--- src/rtl/led_pwm_bank_if.sv ---
// Timebase, config and LED-drive bundle of led_pwm_bank.
// master = timebase plus config source, slave = the PWM bank itself.
interface led_pwm_bank_if #(
  parameter int NCH      = 3,
  parameter int PWM_BITS = 8
);
  logic                    tick;
  logic [2*NCH-1:0]        cfg_mode;
  logic [PWM_BITS*NCH-1:0] cfg_level;
  logic                    cfg_load;
  logic                    cfg_pending;
  logic                    frame_o;
  logic [NCH-1:0]          pwm_o;

  modport master (
    output tick, cfg_mode, cfg_level, cfg_load,
    input  cfg_pending, frame_o, pwm_o
  );

  modport slave (
    input  tick, cfg_mode, cfg_level, cfg_load,
    output cfg_pending, frame_o, pwm_o
  );
endinterface

--- src/rtl/led_pwm_bank.sv ---
// Multi-channel LED PWM driver: OFF/ON/BLINK/BREATHE with config applied only at frame wraps.
// Define LED_PWM_GAMMA_EN to square the duty (perceptual fade) at one extra cycle of latency.
module led_pwm_bank #(
  parameter int NCH        = 3,
  parameter int PWM_BITS   = 8,
  parameter int STEP_DIV   = 16,
  parameter int ACTIVE_LOW = 1
) (
  input  logic          clk,
  input  logic          rst_n,
  led_pwm_bank_if.slave bus
);
  typedef enum logic [1:0] {
    MODE_OFF     = 2'b00,
    MODE_ON      = 2'b01,
    MODE_BLINK   = 2'b10,
    MODE_BREATHE = 2'b11
  } mode_e;

  localparam int                  DIV_W    = (STEP_DIV > 1) ? $clog2(STEP_DIV) : 1;
  localparam logic [DIV_W-1:0]    DIV_LAST = DIV_W'(STEP_DIV - 1);
  localparam logic [DIV_W-1:0]    DIV_ZERO = DIV_W'(32'd0);
  localparam logic [DIV_W-1:0]    DIV_ONE  = DIV_W'(32'd1);
  localparam logic [PWM_BITS-1:0] CTR_MAX  = PWM_BITS'((64'd1 << PWM_BITS) - 64'd1);
  localparam logic [PWM_BITS-1:0] LVL_ZERO = PWM_BITS'(32'd0);
  localparam logic [PWM_BITS-1:0] LVL_ONE  = PWM_BITS'(32'd1);
  localparam logic                POL      = (ACTIVE_LOW != 0) ? 1'b1 : 1'b0;
  localparam logic [NCH-1:0]      PWM_IDLE = {NCH{POL}};

  logic [PWM_BITS-1:0]           ctr_q, ctr_d;
  logic [DIV_W-1:0]              fdiv_q, fdiv_d;
  logic                          phase_q, phase_d;
  logic                          pending_q, pending_d;
  logic                          frame_q, frame_d;
  logic [NCH-1:0][1:0]           sh_mode_q, sh_mode_d, act_mode_q, act_mode_d;
  logic [NCH-1:0][PWM_BITS-1:0]  sh_lvl_q, sh_lvl_d, act_lvl_q, act_lvl_d;
  logic [NCH-1:0][PWM_BITS-1:0]  ramp_q, ramp_d;
  logic [NCH-1:0]                dir_q, dir_d;
  logic [NCH-1:0]                pwm_q, pwm_d;
  logic                          wrap_s, step_s, apply_s;

  function automatic logic [PWM_BITS-1:0] duty_f(input logic [1:0]          mode,
                                                 input logic [PWM_BITS-1:0] lvl,
                                                 input logic [PWM_BITS-1:0] ramp,
                                                 input logic                phase);
    logic [PWM_BITS-1:0] d;
    case (mode)
      MODE_OFF:     d = LVL_ZERO;
      MODE_ON:      d = lvl;
      MODE_BLINK:   d = phase ? lvl : LVL_ZERO;
      MODE_BREATHE: d = ramp;
      default:      d = LVL_ZERO;
    endcase
    return d;
  endfunction

`ifdef LED_PWM_GAMMA_EN
  logic [PWM_BITS-1:0]          ctr_p_q, ctr_p_d;
  logic [NCH-1:0][PWM_BITS-1:0] gduty_q, gduty_d;

  function automatic logic [PWM_BITS-1:0] gamma_f(input logic [PWM_BITS-1:0] d);
    logic [2*PWM_BITS-1:0] p;
    p = (2*PWM_BITS)'(d) * (2*PWM_BITS)'(d);
    return p[2*PWM_BITS-1:PWM_BITS];
  endfunction
`endif

  assign wrap_s  = bus.tick && (ctr_q == CTR_MAX);
  assign step_s  = wrap_s && (fdiv_q == DIV_LAST);
  // A load in the wrap cycle sees pending_q from before the load, so it waits one more frame.
  assign apply_s = wrap_s && pending_q;

  // Next-state for counters, config shadow/active copies and breathe ramps.
  always_comb begin
    ctr_d      = ctr_q;
    fdiv_d     = fdiv_q;
    phase_d    = phase_q;
    pending_d  = pending_q;
    sh_mode_d  = sh_mode_q;
    sh_lvl_d   = sh_lvl_q;
    act_mode_d = act_mode_q;
    act_lvl_d  = act_lvl_q;
    ramp_d     = ramp_q;
    dir_d      = dir_q;
    frame_d    = wrap_s;

    if (bus.tick) ctr_d = ctr_q + LVL_ONE;
    else          ctr_d = ctr_q;

    if (wrap_s) fdiv_d = step_s ? DIV_ZERO : fdiv_q + DIV_ONE;
    else        fdiv_d = fdiv_q;

    if (step_s) phase_d = ~phase_q;
    else        phase_d = phase_q;

    if (bus.cfg_load) begin
      pending_d = 1'b1;
      sh_mode_d = bus.cfg_mode;
      sh_lvl_d  = bus.cfg_level;
    end else if (apply_s) begin
      pending_d = 1'b0;
    end else begin
      pending_d = pending_q;
    end

    if (apply_s) begin
      act_mode_d = sh_mode_q;
      act_lvl_d  = sh_lvl_q;
    end else begin
      act_mode_d = act_mode_q;
      act_lvl_d  = act_lvl_q;
    end

    for (int i = 0; i < NCH; i++) begin
      // dir_q: 1 = ramping down. Ramp is kept within [0, level] so it never wraps.
      if (step_s && (act_mode_q[i] == MODE_BREATHE)) begin
        if (act_lvl_q[i] == LVL_ZERO) begin
          ramp_d[i] = LVL_ZERO;
          dir_d[i]  = 1'b0;
        end else if (!dir_q[i]) begin
          ramp_d[i] = ramp_q[i] + LVL_ONE;
          dir_d[i]  = ((ramp_q[i] + LVL_ONE) == act_lvl_q[i]);
        end else begin
          ramp_d[i] = ramp_q[i] - LVL_ONE;
          dir_d[i]  = (ramp_q[i] != LVL_ONE);
        end
      end else begin
        ramp_d[i] = ramp_q[i];
        dir_d[i]  = dir_q[i];
      end

      if (apply_s) begin
        if (sh_mode_q[i] != MODE_BREATHE) begin
          ramp_d[i] = LVL_ZERO;
          dir_d[i]  = 1'b0;
        end else if (ramp_d[i] >= sh_lvl_q[i]) begin
          ramp_d[i] = sh_lvl_q[i];
          dir_d[i]  = (sh_lvl_q[i] != LVL_ZERO);
        end else begin
          ramp_d[i] = ramp_d[i];
          dir_d[i]  = dir_d[i];
        end
      end else if (act_mode_q[i] != MODE_BREATHE) begin
        ramp_d[i] = LVL_ZERO;
        dir_d[i]  = 1'b0;
      end else begin
        ramp_d[i] = ramp_d[i];
        dir_d[i]  = dir_d[i];
      end
    end
  end

`ifdef LED_PWM_GAMMA_EN
  // Gamma stage: square the duty and delay the counter alongside it.
  always_comb begin
    ctr_p_d = ctr_q;
    gduty_d = gduty_q;
    pwm_d   = pwm_q;
    for (int i = 0; i < NCH; i++) begin
      gduty_d[i] = gamma_f(duty_f(act_mode_q[i], act_lvl_q[i], ramp_q[i], phase_q));
      pwm_d[i]   = (ctr_p_q < gduty_q[i]) ^ POL;
    end
  end
`else
  // Linear compare against the duty of the current active config.
  always_comb begin
    pwm_d = pwm_q;
    for (int i = 0; i < NCH; i++) begin
      pwm_d[i] = (ctr_q < duty_f(act_mode_q[i], act_lvl_q[i], ramp_q[i], phase_q)) ^ POL;
    end
  end
`endif

  // State registers; reset drives LEDs inactive and drops any pending config.
  always_ff @(posedge clk or negedge rst_n) begin
    if (!rst_n) begin
      ctr_q      <= LVL_ZERO;
      fdiv_q     <= DIV_ZERO;
      phase_q    <= 1'b0;
      pending_q  <= 1'b0;
      frame_q    <= 1'b0;
      sh_mode_q  <= '0;
      sh_lvl_q   <= '0;
      act_mode_q <= '0;
      act_lvl_q  <= '0;
      ramp_q     <= '0;
      dir_q      <= '0;
      pwm_q      <= PWM_IDLE;
`ifdef LED_PWM_GAMMA_EN
      ctr_p_q    <= LVL_ZERO;
      gduty_q    <= '0;
`endif
    end else begin
      ctr_q      <= ctr_d;
      fdiv_q     <= fdiv_d;
      phase_q    <= phase_d;
      pending_q  <= pending_d;
      frame_q    <= frame_d;
      sh_mode_q  <= sh_mode_d;
      sh_lvl_q   <= sh_lvl_d;
      act_mode_q <= act_mode_d;
      act_lvl_q  <= act_lvl_d;
      ramp_q     <= ramp_d;
      dir_q      <= dir_d;
      pwm_q      <= pwm_d;
`ifdef LED_PWM_GAMMA_EN
      ctr_p_q    <= ctr_p_d;
      gduty_q    <= gduty_d;
`endif
    end
  end

  assign bus.cfg_pending = pending_q;
  assign bus.frame_o     = frame_q;
  assign bus.pwm_o       = pwm_q;
endmodule
--- src/flat_wrapper.sv ---
// flat-port wrapper written by rule: the top's interface ports become plain ports
module led_pwm_bank_flat 
#(
  parameter int NCH        = 3,
  parameter int PWM_BITS   = 8,
  parameter int STEP_DIV   = 16,
  parameter int ACTIVE_LOW = 1
)
  (clk, rst_n, bus_tick, bus_cfg_mode, bus_cfg_level, bus_cfg_load, bus_cfg_pending, bus_frame_o, bus_pwm_o);
  led_pwm_bank_if #(.NCH(NCH), .PWM_BITS(PWM_BITS)) bus_i ();
  input  logic clk;
  input  logic rst_n;
  input wire logic [$bits(bus_i.tick)-1:0] bus_tick;
  input wire logic [$bits(bus_i.cfg_mode)-1:0] bus_cfg_mode;
  input wire logic [$bits(bus_i.cfg_level)-1:0] bus_cfg_level;
  input wire logic [$bits(bus_i.cfg_load)-1:0] bus_cfg_load;
  output wire logic [$bits(bus_i.cfg_pending)-1:0] bus_cfg_pending;
  output wire logic [$bits(bus_i.frame_o)-1:0] bus_frame_o;
  output wire logic [$bits(bus_i.pwm_o)-1:0] bus_pwm_o;
  assign bus_i.tick = bus_tick;
  assign bus_i.cfg_mode = bus_cfg_mode;
  assign bus_i.cfg_level = bus_cfg_level;
  assign bus_i.cfg_load = bus_cfg_load;
  assign bus_cfg_pending = bus_i.cfg_pending;
  assign bus_frame_o = bus_i.frame_o;
  assign bus_pwm_o = bus_i.pwm_o;
  led_pwm_bank #(.NCH(NCH), .PWM_BITS(PWM_BITS), .STEP_DIV(STEP_DIV), .ACTIVE_LOW(ACTIVE_LOW)) u_core (.clk(clk), .rst_n(rst_n), .bus(bus_i));
endmodule
--- config.mk ---
export PLATFORM = ihp-sg13g2
export DESIGN_NAME = led_pwm_bank_flat
export DESIGN_NICKNAME = d
export VERILOG_FILES = /design/src/rtl/led_pwm_bank_if.sv /design/src/rtl/led_pwm_bank.sv /design/src/flat_wrapper.sv
export SDC_FILE = /design/constraint.sdc
export NUM_CORES = 1
export LEC_CHECK = 0
export ABC_CLOCK_PERIOD_IN_PS = 2300
export BUFFER_PORTS_ARGS = -buffer_cell sg13g2_buf_1
export CAP_MARGIN = 5
export CORE_UTILIZATION = 40
export CTS_BUF_LIST = sg13g2_buf_4
export CTS_CLUSTER_SIZE = 5
export DETAILED_ROUTE_END_ITERATION = 8
export GPL_TIMING_DRIVEN = 0
export PLACE_DENSITY = 0.57
export SLEW_MARGIN = 20
export SYNTH_ARGS = -nofsm -noshare
export SYNTH_HDL_FRONTEND = slang
export SYNTH_SLANG_ARGS = --single-unit
--- constraint.sdc ---
create_clock -name clk -period 2.3 [get_ports clk]
set_input_delay 0 -clock clk [delete_from_list [all_inputs] [get_ports clk]]
set_output_delay 0 -clock clk [all_outputs]
set_load 0.01 [all_outputs]
* After elaboration in Yosys (flattened, before gate mapping) *
Index checks and enable logic that the tools add are counted.
W data, S select, Z words.

storage, ports and cells
  flip-flop bits (word level) = 105
  latch bits = 0
  RAM bits = 0
  bits in read-only memories = 0
  input bits = 34
  output and inout bits = 5
  word-level logic and storage cells = 130
  memories kept = 0

operators by class
  add/sub/neg operators = 8
  $mul = 0
  divide/modulo/power cells = 0
  magnitude comparators = 6
  equality and inequality tests = 23
  shift operators = 0
  mux-type cells = 51
  bitwise operators = 4
  reductions and logical operators = 16

operator list
  cell                   count
  $mux W8                24
  $pmux W8 S4            3
  $add A8 B1 Y8 const B  4
  $eq A8 B8 Y1           3
  $ge A8 B8 Y1           3
  $logic_not A8 Y1       3
  $lt A8 B8 Y1           3
  $ne A8 B1 Y1 const B   3
  $reduce_bool A8 Y1     3
  $sub A8 B1 Y8 const B  3
  $mux W1                23
  $eq A2 B2 Y1 const B   6
  $ne A2 B2 Y1 const B   6
  $eq A8 B8 Y1 const B   1
  $eq A2 B1 Y1 const B   3
  $logic_and A1 B1 Y1    6
  $logic_not A2 Y1       3
  $add A4 B1 Y4 const B  1
  $eq A4 B4 Y1 const B   1
  $mux W4                1
  $not A1 Y1             4
  $reduce_bool A2 Y1     1

* Longest topological paths before layout *
Gate-level depths: netlist of the first run.

  word-level depth = 9
  mapped depth = 17
  depth with buffers taken out = 11

* Worst setup path after synthesis of the first run *
Ideal clock, no wire load.

  path type = register -> register
  start = reg u_core.ctr_q[2]
  end = reg u_core.ramp_q[19] (netlist bit)
  library setup time = 0.127 ns
  arrival = 1.900 ns
  required time = 2.173 ns
  path slack = 0.273 ns
  stages on the path, launching flop included = 16
  path buffers = 4
  period minus slack after synthesis = 2.027 ns
  cell sequence = dfrbpq_1 buf_8 nand4_1 buf_4 nor4_2 buf_8 and4_2 a21oi_2 a221oi_1 a221oi_1 or4_1 a221oi_1 nor3_2 nand2b_2 buf_8 o21ai_1

RTL lines
  what                    RTL line             text
  start, declared         led_pwm_bank.sv:30   logic [PWM_BITS-1:0] ctr_q, ctr_d;
  start signal, assigned  led_pwm_bank.sv:194  ctr_q <= ctr_d;
  end signal, assigned    led_pwm_bank.sv:203  ramp_q <= ramp_d;
  end, declared           led_pwm_bank.sv:37   logic [NCH-1:0][PWM_BITS-1:0] ramp_q, ramp_d;

==> summary.txt, run 1 <==
Worst setup path
  – Cell repeated most along the worst path: o21ai_1
  – WS Path Type: reg2reg
  – CP required: around 2.5 ns
  – CP Data Arrival Time: 2.51 ns
  – Worst setup EP type: register
  – Worst-path maximum fanout: 7
  – Worst Setup Start Kind: register
  – Reg2reg setup slack: -0.03 ns
  – CP max-delay cell: or4_1
  – Crit path cell chain: buf_8, nand3_1, buf_2, buf_8, or4_1, buf_8, buf_2, o21ai_1, o21ai_1, o21ai_1, a221oi_1, buf_2, nor4_2, o21ai_1, a21o_1, buf_8, a221oi_1, o21ai_1
  – Crit-path max cell delay: 0.22 ns

Yosys
  – YS warnings: 1
  – Synth area leader: dfrbpq_1
  – Yosys cell types: 36
  – Most instantiated library cell after synthesis: dfrbpq_1
  – Syn_area_per_cell: 14.2 sq um
  – Top_reg_cell synth: dfrbpq_1
  – Synth top area share: 36.0%
  – Top post-synthesis cells by area: dfrbpq_1 (36%), mux2_1 (6.2%), o21ai_1 (5.6%), a22oi_1 (4.9%), nand2_1 (4.7%)
  – Seq/Total Area, Yosys: 36.0%
  – Syn nets: 1,040
  – Mapped Area: 14,300 sq um
  – Register bit total from synthesis: between 100 and 150
  – Leading cell types by count after synthesis: dfrbpq_1 (105), nand2_1 (92), o21ai_1 (89)
  – Gate count of the mapped netlist: ~1,000

STA
  – Peak Freq: ~430 MHz
  – Final Hold Fails: 0
  – Fin Clk Skew: 0.00779 ns
  – Hold WS: 0.0663 ns
  – RSZ-0062 raised after global routing: yes
  – Final Max Tran Viols: 0
  – Fin crit period: between 2 and 2.5 ns
  – Normalized max-slew margin: 81.3%
  – Worst-Margin Slew: 0.468 ns
  – Max-fanout violation count: 1
  – Final setup violation count: 2
  – Setup ws final: -0.0291 ns
  – Final worst-path cycle share: 101%

Placement
  – DP Wirelength: 25,600 um
  – Port bufs: 37
  – Post-Place Cells: 1,106
  – GP Congestion: 0.473

Detailed routing
  – Metal2 Routed Length: 17,400 um
  – Vias: 7,960
  – Routed WL: around 34,000 um
  – Metal4 WL: 1110 um
  – Via-per-instance ratio: ~6.6
  – DRT Pass-1 Iters: 4
  – Wire per inst: roughly 28 um
  – Iter 0 DRT Violations: 448
  – Drc violations: 0
  – Metal3 routed WL: 15,400 um
  – ANT nets after route: 0

Floorplanning
  – # rows: between 40 and 50
  – Die area: approximately 50,000 sq um
  – Chip width: around 220 um
  – Initial Util: 40.9%
  – N_taps: 0
  – Ports: 39
  – Die Span Y: 224 um
  – Core ar.: 34,900 sq um

Min path
  – Worst min-delay path category: in2reg

Layout
  – Non-filler cells, final: about 1,200
  – Nets: 1,239
  – Combined area of the multi-input logic cells: between 7000 and 8000 sq um
  – Area Overhead vs Synth: 15.6%
  – FF/Latch Area: about 5200 sq um
  – Number of diodes: 0
  – Share of cells above drive strength 1: between 10 and 15%
  – FILL cells: 2,180

Power and ir drop
  – Leak pwr: 1220 nW
  – Power per cell area: roughly 230 nW/um^2
  – Worst vdd ir: 6.88 mV

Global routing
  – Largest net degree at the start of global routing: 17
  – Total congestion overflow: 0
  – Global-route wire length before repair: roughly 52,000 um
  – Initial antenna violation count: 0
  – Vias in the first global route: around 7,900
  – All-Layer GR Usage: 8.83%

Clocking
  – Cts bufs inserted: 17
  – CTS tree: built
  – Max H-tree Level: 4
  – Clock transition at the registers of the reported paths: about 0.06 ns
  – CTS Buffer Depth: 2
  – Clk Latency, worst-skew pair: a little over 0.3 ns
  – Clock sinks: 105
  – CTS root buf: buf_4

Status
  – Failing checks: max-fanout violations, negative setup slack
  – Outcome: finished with violations

Job
  – Max_cap viols: 0
[power by group]
group | switching (mW) | internal [mW]
logic | 0.275 | 0.227
registers | 0.0532 | 2.59
clock network | 0.424 | 0.280
[placed cells by master (no fill, tap or decap), types with 17 or more instances in the layout]
master | netlist | layout
a21o_1 | 23 | 23
a21oi_1 | 48 | 39
a221oi_1 | 17 | 17
a22oi_1 | 64 | 64
and2_1 | 22 | 22
buf_1 | 68 | 197
buf_2 | 22 | 34
buf_4 | 13 | 27
dfrbpq_1 | 105 | 98
dlygate4sd3_1 | 0 | 35
inv_1 | 53 | 60
mux2_1 | 49 | 49
nand2_1 | 92 | 91
nand2b_1 | 19 | 19
nand3_1 | 40 | 40
nand4_1 | 22 | 22
nor2_1 | 51 | 49
nor2b_1 | 26 | 26
nor3_1 | 24 | 20
nor4_1 | 31 | 21
nor4_2 | 7 | 17
o21ai_1 | 89 | 89
or2_1 | 20 | 20
xnor2_1 | 23 | 23
[registers in the layout (all words and copies together) (netlist names)]
register and flops:
u_core.act_lvl_q 24, u_core.ramp_q 24, u_core.sh_lvl_q 24, u_core.ctr_q 8, u_core.act_mode_q 6, u_core.sh_mode_q 6
u_core.fdiv_q 4, u_core.bus.pwm_o 3, u_core.dir_q 3, u_core.bus.cfg_pending 1, u_core.bus.frame_o 1, u_core.phase_q 1
[stage by stage]
stage                     instance area, sq um  utilization, %  worst slack, ns  TNS (ns)  total power [mW]
after global placement                   14600            41.7           -0.580    -57.14              3.11
after global routing                     16500            47.3           -0.176     -1.88              3.99
after CTS                                16200            46.4          -0.0149   -0.0283              3.88
after detailed placement                 15000            43.0           -0.505     -8.02              3.12
final                                    16500            47.3          -0.0291   -0.0300              3.85
after floorplan                          14300               -            0.273         0              2.96
[worst paths after layout]
path	startpoint	endpoint	cells past startpoint
hold reg to reg	u_core.fdiv_q[2]	u_core.fdiv_q[2]	1
hold / removal	bus_cfg_load	u_core.sh_lvl_q[11]	3
min in group asynchronous	rst_n	u_core.ctr_q[7]	2
max in group asynchronous	rst_n	u_core.sh_lvl_q[3]	5
setup / recovery	u_core.ctr_q[5]	u_core.ramp_q[20]	18
setup reg to reg	u_core.ctr_q[5]	u_core.ramp_q[20]	18
[routing by layer]
| layer | GRT usage (%) | share of wire, % | vias up |
|---|---|---|---|
| Metal5 | 0 | 0.053 | - |
| Metal4 | 0 | 3.3 | 2 |
| Metal3 | 14.7 | 45 | 206 |
| Metal2 | 21.3 | 51 | 3734 |
| Metal1 | - | - | 4018 |
[cells by family (layout without fill, tap and decap cells)]
kind of cell / Yosys count / count (layout) / share of synthesized area, %
DFF: 105 / 105 / 36.0
buffers and inverters: 164 / 368 / 9.51
AOI/OAI and AO/OA: 247 / 247 / 17.9
and+or+nand+nor: 407 / 407 / 26.9
muxes: 49 / 49 / 6.22
xor gates and xnor gates: 34 / 34 / 3.45
[what timing repair did]
item / 4_1_cts / 5_1_grt
setup buffers: 28 / 26
endpoints found under the setup margin: 24 / 24
resized for setup: 35 / 40
endpoints found under the hold margin: 33 / 0
hold buffers: 35 / 0
gates cloned: 0 / 0
pin swaps: 19 / 35
[area by class of cell]
class / instances / area share (%)
multi-input cells: 737 / 48.3
flip-flops and latches: 105 / 31.2
repair buffers: 187 / 11.2
plain buffers: 104 / 5.80
inverters: 53 / 1.75
clock buffers: 17 / 1.49
clock inverters: 7 / 0.230
[worst max-delay path: cells and delay by family, from the launching register on]
family | cells | cell delay, ns
compound gates | 8 | 0.93
buf+inv | 7 | 0.61
simple gates | 3 | 0.45
flops | 1 | 0.21
(Power assumes the default switching activity.)
==> run 2: changes to the inputs <==
- SETUP_SLACK_MARGIN: unset -> 0.4
==> summary.txt, run 2 (same netlist as run 1, synthesis figures left out) <==
Clocking
  – CTS Buffer Depth: 2 (unchanged)
  – Cts bufs inserted: 17 (unchanged)
  – Clock transition at the registers of the reported paths: 0.05 ns (about the same)
  – CTS tree: built
  – CTS root buf: buf_4
  – Clock sinks: 105 (unchanged)
  – Max H-tree Level: 4 (unchanged)
  – Clk Latency, worst-skew pair: 0.32 ns (about the same)

Global routing
  – All-Layer GR Usage: 8.73% (-0.099 points)
  – Largest net degree at the start of global routing: 17 (unchanged)
  – Total congestion overflow: 0 (unchanged)
  – Vias in the first global route: 7,795 (-1.7%)
  – Initial antenna violation count: 0 (unchanged)
  – Global-route wire length before repair: 51,900 um (-0.85%)

Layout
  – Nets: 1,240 (+0.081%)
  – Area Overhead vs Synth: 16.9%
  – Commonest non-fill, non-tap cell in the layout: buf_1
  – Final core utilization: 47.8% (+0.51 points)
  – Non-filler cells, final: 1,211 (+0.083%)
  – Most frequent cells in the layout: buf_1 (188), dfrbpq_1 (98), nand2_1 (92)
  – Largest regs: u_core.act_lvl_q x24, u_core.ramp_q x24, u_core.sh_lvl_q x24
  – FILL cells: 2,140 (-1.8%)
  – Number of diodes: 0 (unchanged)
  – Share of cells above drive strength 1: 11.8% (+0.57 points)

Worst setup path
  – Worst Setup Start Kind: register
  – CP Data Arrival Time: 2.59 ns (+0.08 ns)
  – WS Path Type: reg2reg
  – Crit path launch: u_core.ctr_q[0]
  – Worst-path maximum fanout: 6 (-1)
  – Worst R2R End: u_core.ramp_q[16]
  – Crit path to: u_core.ramp_q[16]
  – Cell depth of the worst flop-to-flop path: 15 (-3)
  – Worst R2R Start: u_core.ctr_q[0]
  – Worst setup EP type: register
  – CP required: 2.48 ns (about the same)
  – Reg2reg setup slack: -0.11 ns (-0.08 ns)

Floorplanning
  – N_taps: 0 (unchanged)
  – Core ar.: 34,900 sq um (unchanged)
  – Die area: 50,200 sq um (unchanged)
  – Chip width: 224 um (unchanged)
  – Initial Util: 40.9% (unchanged)
  – Die Span Y: 224 um (unchanged)
  – # rows: 49 (unchanged)
  – Ports: 39 (unchanged)

Power and ir drop
  – Power per cell area: 236 nW/um^2 (+1.6%)
  – Leak pwr: 1220 nW (+0.23%)
  – Worst vdd ir: 4.90 mV (-29%)
  – Design Power: 3.95 mW (+2.7%)

Placement
  – Port bufs: 37 (unchanged)
  – GP Congestion: 0.464 (-1.9%)
  – Post-Place Cells: 1,106 (unchanged)
  – DP Wirelength: 25,000 um (-2.6%)

STA
  – Final Hold Fails: 0 (unchanged)
  – RSZ-0062 raised after global routing: yes
  – Fin crit period: 2.41 ns (+0.0815 ns)
  – Final Max Tran Viols: 0 (unchanged)
  – Peak Freq: 415 MHz (-3.4%)
  – Setup TNS Final: -1.07 ns (-1.03 ns)
  – Hold WS: 0.0660 ns (-0.000211 ns)
  – Final setup violation count: 24 (+22)
  – Final worst-path cycle share: 105% (+3.5 points)
  – Normalized max-slew margin: 78.0% (-3.3 points)
  – Worst-Margin Slew: 0.551 ns (+0.0831 ns)
  – Setup ws final: -0.111 ns (-0.0815 ns)
  – Fin Clk Skew: 0.0140 ns (+0.00625 ns)
  – Max-fanout violation count: 1 (unchanged)

Detailed routing
  – Via-per-instance ratio: 6.58 (about the same)
  – Wire per inst: 27.6 um (-1.6%)
  – Iter 0 DRT Violations: 412 (-8.0%)
  – Metal2 Routed Length: 17,300 um (-0.56%)
  – Drc violations: 0 (unchanged)
  – DRT Pass-1 Iters: 4 (unchanged)
  – Metal3 routed WL: 15,100 um (-2.1%)
  – Metal4 WL: 1020 um (-8.1%)
  – Vias: 7,972 (+0.15%)
  – ANT nets after route: 0 (unchanged)
  – Routed WL: 33,400 um (-1.6%)

Min path
  – Worst min-delay path category: in2reg
  – Worst Hold Launch: bus_tick

Status
  – Outcome: finished with violations
  – Failing checks: max-fanout violations, negative setup slack

Job
  – Max_cap viols: 0 (unchanged)
run 2: changes by cell type in the layout (fill, tap and decap cells not counted), sizes merged:
cell / previous run / this run
dlygate4sd3: 35 / 36
run 2: final cells by class:
type | instances | area [sq um] | share of cell area [%]
plain buffers | 111 | 1120 | 6.72
clock buffers | 17 | 247 | 1.48
clock inverters | 7 | 38.1 | 0.228
inverters | 53 | 288 | 1.73
multi-input cells | 737 | 7980 | 47.7
flip-flops and latches | 105 | 5160 | 30.9
repair buffers | 181 | 1880 | 11.2
run 2: worst min path at each step:
stage / endpoint / slack, ns / cells after the start
floorplan: u_core.ctr_q[0] / 0.07 / 1
global placement: u_core.sh_lvl_q[18] / 0.16 / 3
detailed placement: u_core.sh_lvl_q[8] / 0.16 / 3
CTS: u_core.sh_lvl_q[9] / 0.008 / 3
global route: u_core.ctr_q[3] / 0.04 / 4
finish: u_core.ctr_q[3] / 0.07 / 4
run 2: repair_timing:
item	CTS	global route
endpoints found under the setup margin	52	58
setup buffers	26	19
gates cloned	0	0
hold endpoints to repair	33	3
pin swaps	24	27
hold buffers	35	1
gates resized for setup	38	29
run 2: layer usage:
metal   GRT usage (%)  share of wire, %  vias up
Metal1              -                 -     4033
Metal2           21.5                52     3739
Metal3           14.2                45      198
Metal4              0               3.0        2
Metal5              0             0.018        -
run 2: where the power goes:
group	internal (mW)	total (mW)	switching [mW]
Sequential	2.58	2.62	0.0439
Combinational	0.302	0.609	0.306
Clock	0.280	0.717	0.435
run 2: worst max-delay path: stages, from the launching register on:
cell      delay, ns
dfrbpq_2       0.20
buf_8          0.07
buf_1          0.08
and4_1         0.15
buf_4          0.11
nand3_1        0.24
nor4_2         0.29
nand2_1        0.13
nand2_2        0.08
a221oi_1       0.11
or4_1          0.28
a221oi_1       0.18
nor3_2         0.08
nand2b_2       0.12
buf_8          0.09
o21ai_1        0.08
run 2: stage by stage:
stage          cell area, sq um  worst slack, ns
6_report                  16700           -0.111
2_1_floorplan             14400            0.295
5_1_grt                   16700           -0.284
3_5_place_dp              15100           -0.539
3_3_place_gp              14600           -0.621
4_1_cts                   16400          -0.0712
==> run 3: changes to the inputs <==
- ABC_AREA: unset -> 1
- GPL_TIMING_DRIVEN: 0 -> unset
- PLACE_DENSITY: 0.57 -> 0.58
==> summary.txt, run 3 <==
Status
  – Outcome: finished with violations
  – Failing checks: max-fanout violations

Yosys
  – YS warnings: 1 (unchanged)
  – Top post-synthesis cells by area: dfrbpq_1 (42%), nand2_1 (13%), o21ai_1 (6.6%), a22oi_1 (5.4%), xnor2_1 (4.5%)
  – Syn_area_per_cell: 13.2 sq um (-7.2%)
  – Most instantiated library cell after synthesis: nand2_1
  – Register bit total from synthesis: 105 (unchanged)
  – Synth area leader: dfrbpq_1
  – Yosys cell types: 28 (-22%)
  – Top_reg_cell synth: dfrbpq_1
  – Syn nets: 966 (-7.1%)
  – Leading cell types by count after synthesis: nand2_1 (218), dfrbpq_1 (105), inv_1 (97)
  – Gate count of the mapped netlist: 932 (-7.4%)
  – Mapped Area: 12,300 sq um (-14%)
  – Seq/Total Area, Yosys: 41.9% (+5.9 points)
  – Synth top area share: 41.9% (+5.9 points)

Worst setup path
  – CP Data Arrival Time: 2.27 ns (-0.32 ns)
  – WS Path Type: reg2reg
  – Worst R2R End: u_core.ramp_q[22]
  – Worst-path maximum fanout: 6 (unchanged)
  – Worst setup EP type: register
  – Reg2reg setup slack: 0.22 ns (+0.33 ns)
  – Worst Setup Start Kind: register
  – CP required: 2.49 ns (about the same)
  – Cell repeated most along the worst path: nand2_2
  – CP max-delay cell: dfrbpq_2
  – Crit-path max cell delay: 0.20 ns (-0.09 ns)
  – Crit path cell chain: nand2_2, nor3_2, nand4_1, nor3_2, buf_8, buf_2, buf_8, nand2_2, buf_1, buf_1, a22oi_1, inv_1, nand2_1, nand2_2, nand2_2, nand2_2, buf_2, nand2_1, nand3_1, nand2_1
  – Worst R2R Start: u_core.ctr_q[0]
  – Cell depth of the worst flop-to-flop path: 20 (+5)

STA
  – Worst-Margin Slew: 0.265 ns (-0.286 ns)
  – Final setup violation count: 0 (-100%)
  – Normalized max-slew margin: 89.4% (+11 points)
  – Fin crit period: 2.08 ns (-0.326 ns)
  – Final Max Tran Viols: 0 (unchanged)
  – Max-fanout violation count: 1 (unchanged)
  – Final worst-path cycle share: 90.6% (-14 points)
  – RSZ-0062 raised after global routing: yes
  – Setup ws final: 0.215 ns (+0.326 ns)
  – Fin Clk Skew: 0.0157 ns (+0.00170 ns)
  – Final Hold Fails: 0 (unchanged)
  – Peak Freq: 480 MHz (+16%)

Detailed routing
  – Via-per-instance ratio: 5.87 (-11%)
  – DRT Pass-1 Iters: 5 (+1)
  – Metal4 WL: 652 um (-36%)
  – Drc violations: 0 (unchanged)
  – Routed WL: 25,800 um (-23%)
  – Metal2 Routed Length: 13,900 um (-19%)
  – Vias: 6,548 (-18%)
  – ANT nets after route: 0 (unchanged)
  – Wire per inst: 23.2 um (-16%)
  – Max layer used: Metal4
  – Metal3 routed WL: 11,300 um (-25%)
  – Iter 0 DRT Violations: 437 (+6.1%)

Clocking
  – Clock sinks: 105 (unchanged)
  – Cts bufs inserted: 17 (unchanged)
  – Clock transition at the registers of the reported paths: 0.06 ns (about the same)
  – CTS tree: built
  – CTS root buf: buf_4
  – CTS Buffer Depth: 2 (unchanged)
  – Clk Latency, worst-skew pair: 0.31 ns (about the same)
  – Max H-tree Level: 4 (unchanged)

Floorplanning
  – Chip width: 210 um (-6.1%)
  – Core ar.: 30,400 sq um (-13%)
  – Ports: 39 (unchanged)
  – Die Span Y: 210 um (-6.1%)
  – Die area: 44,200 sq um (-12%)
  – Initial Util: 40.5% (-0.46 points)
  – N_taps: 0 (unchanged)
  – # rows: 46 (-6.1%)

Layout
  – Most frequent cells in the layout: nand2_1 (183), buf_1 (136), inv_1 (100)
  – Nets: 1,144 (-7.7%)
  – Final core utilization: 48.7% (+0.85 points)
  – Commonest non-fill, non-tap cell in the layout: nand2_1
  – FILL cells: 1,877 (-12%)
  – Largest regs: u_core.act_lvl_q x24, u_core.ramp_q x24, u_core.sh_lvl_q x24
  – Final instance area: 14,800 sq um (-12%)
  – Share of cells above drive strength 1: 13.5% (+1.6 points)
  – Number of diodes: 0 (unchanged)
  – Area Overhead vs Synth: 20.3%

Min path
  – Worst Hold Launch: bus_cfg_load
  – WHS Endpoint: u_core.sh_lvl_q[3]
  – Hold Path Cell Cnt: 4 (unchanged)
  – Worst min-delay path category: in2reg

Global routing
  – Global-route wire length before repair: 40,800 um (-21%)
  – Total congestion overflow: 0 (unchanged)
  – All-Layer GR Usage: 7.81% (-0.92 points)
  – Largest net degree at the start of global routing: 17 (unchanged)
  – Initial antenna violation count: 0 (unchanged)
  – Vias in the first global route: 6,574 (-16%)

Power and ir drop
  – Power per cell area: 259 nW/um^2 (+9.5%)
  – Leak pwr: 1040 nW (-15%)
  – Worst vdd ir: 7.47 mV (+52%)

Placement
  – GP Congestion: 0.485 (+4.5%)
  – DP Wirelength: 19,200 um (-23%)
  – Placed cell area: 12,600 sq um (-16%)
  – Port bufs: 38 (+2.7%)
  – Setup WS pre-CTS: -0.123 ns (+0.417 ns)

Job
  – Max_cap viols: 0 (unchanged)
run 3: changes by cell type after synthesis, moves of 15 or more:
cell,delta
nand2_1,+126
xnor2_1,+15
a221oi_1,-16
nor2b_1,-22
buf_2,-22
inv_1,+44
buf_1,-25
or2_1,-19
nor4_1,-15
a21o_1,-19
mux2_1,-49
run 3: through the flow:
step | power (mW) | hold slack (ns) | cells | TNS [ns]
after CTS | 3.83 | 0.000764 | 1082 | 0
after global routing | 3.98 | 0.0345 | 1115 | 0
after detailed placement | 3.10 | 0.163 | 984 | -0.609
after global placement | 3.10 | 0.158 | 984 | 0
after floorplan | 2.99 | 0.0732 | 932 | 0
final | 3.83 | 0.0392 | 1115 | 0
run 3: area by class of cell:
cell class	count	area [sq um]	share of cell area (%)
Multi-Input combinational cell	676	6400	43.3
Sequential cell	105	5150	34.9
Clock buffer	17	247	1.67
Clock inverter	7	38.1	0.258
Timing Repair Buffer	209	2370	16.0
Inverter	101	572	3.87
run 3: report_power, final:
| group | switching, mW | total [mW] | internal (mW) |
|---|---|---|---|
| logic | 0.291 | 0.474 | 0.183 |
| registers | 0.0588 | 2.67 | 2.61 |
| clock network | 0.404 | 0.685 | 0.280 |
| total | 0.754 | 3.83 | 3.07 |
run 3: worst max-delay path by stage:
| stage | start | end | slack [ns] |
|---|---|---|---|
| after global routing | u_core.ctr_q[0] | u_core.dir_q[2] | 0.02 |
| after global placement | u_core.ctr_q[2] | u_core.dir_q[2] | 0.007 |
| after CTS | u_core.ctr_q[0] | u_core.ramp_q[9] | 0.27 |
| final | u_core.ctr_q[0] | u_core.ramp_q[22] | 0.22 |
| after floorplan | u_core.ctr_q[0] | u_core.ramp_q[8] | 0.30 |
| after detailed placement | u_core.ctr_q[2] | u_core.dir_q[2] | -0.12 |
run 3: what timing repair did:
action	in CTS	in global routing
cloned	0	0
endpoints found under the setup margin	31	42
resized for setup	55	75
setup buffers	36	32
pin swaps	16	23
endpoints found under the hold margin	33	1
hold buffers	38	1
run 3: metal layers:
| layer | vias up | GRT usage (%) |
|---|---|---|
| Metal3 | 99 | 12.5 |
| Metal1 | 3513 | - |
| Metal5 | - | 0 |
| Metal2 | 2936 | 19.4 |
| Metal4 | 0 | 0.0502 |
run 3: kinds of logic (layout without fill, tap and decap cells):
| logic type | count (synthesis) | after routing | share of synthesized area, % |
|---|---|---|---|
| xor gates and xnor gates | 50 | 50 | 5.91 |
| DFF | 105 | 105 | 41.9 |
| buffers and inverters | 151 | 334 | 8.22 |
| AOI/OAI and AO/OA | 195 | 195 | 15.4 |
| and+or+nand+nor | 431 | 431 | 28.6 |
run 3: worst max-delay path, delay by kind of cell (launching register included):
kind / cells / cell delay [ns]
buffers and inverters: 7 / 0.61
and+or+nand+nor: 12 / 0.98
DFF: 1 / 0.20
AOI/OAI and AO/OA: 1 / 0.17
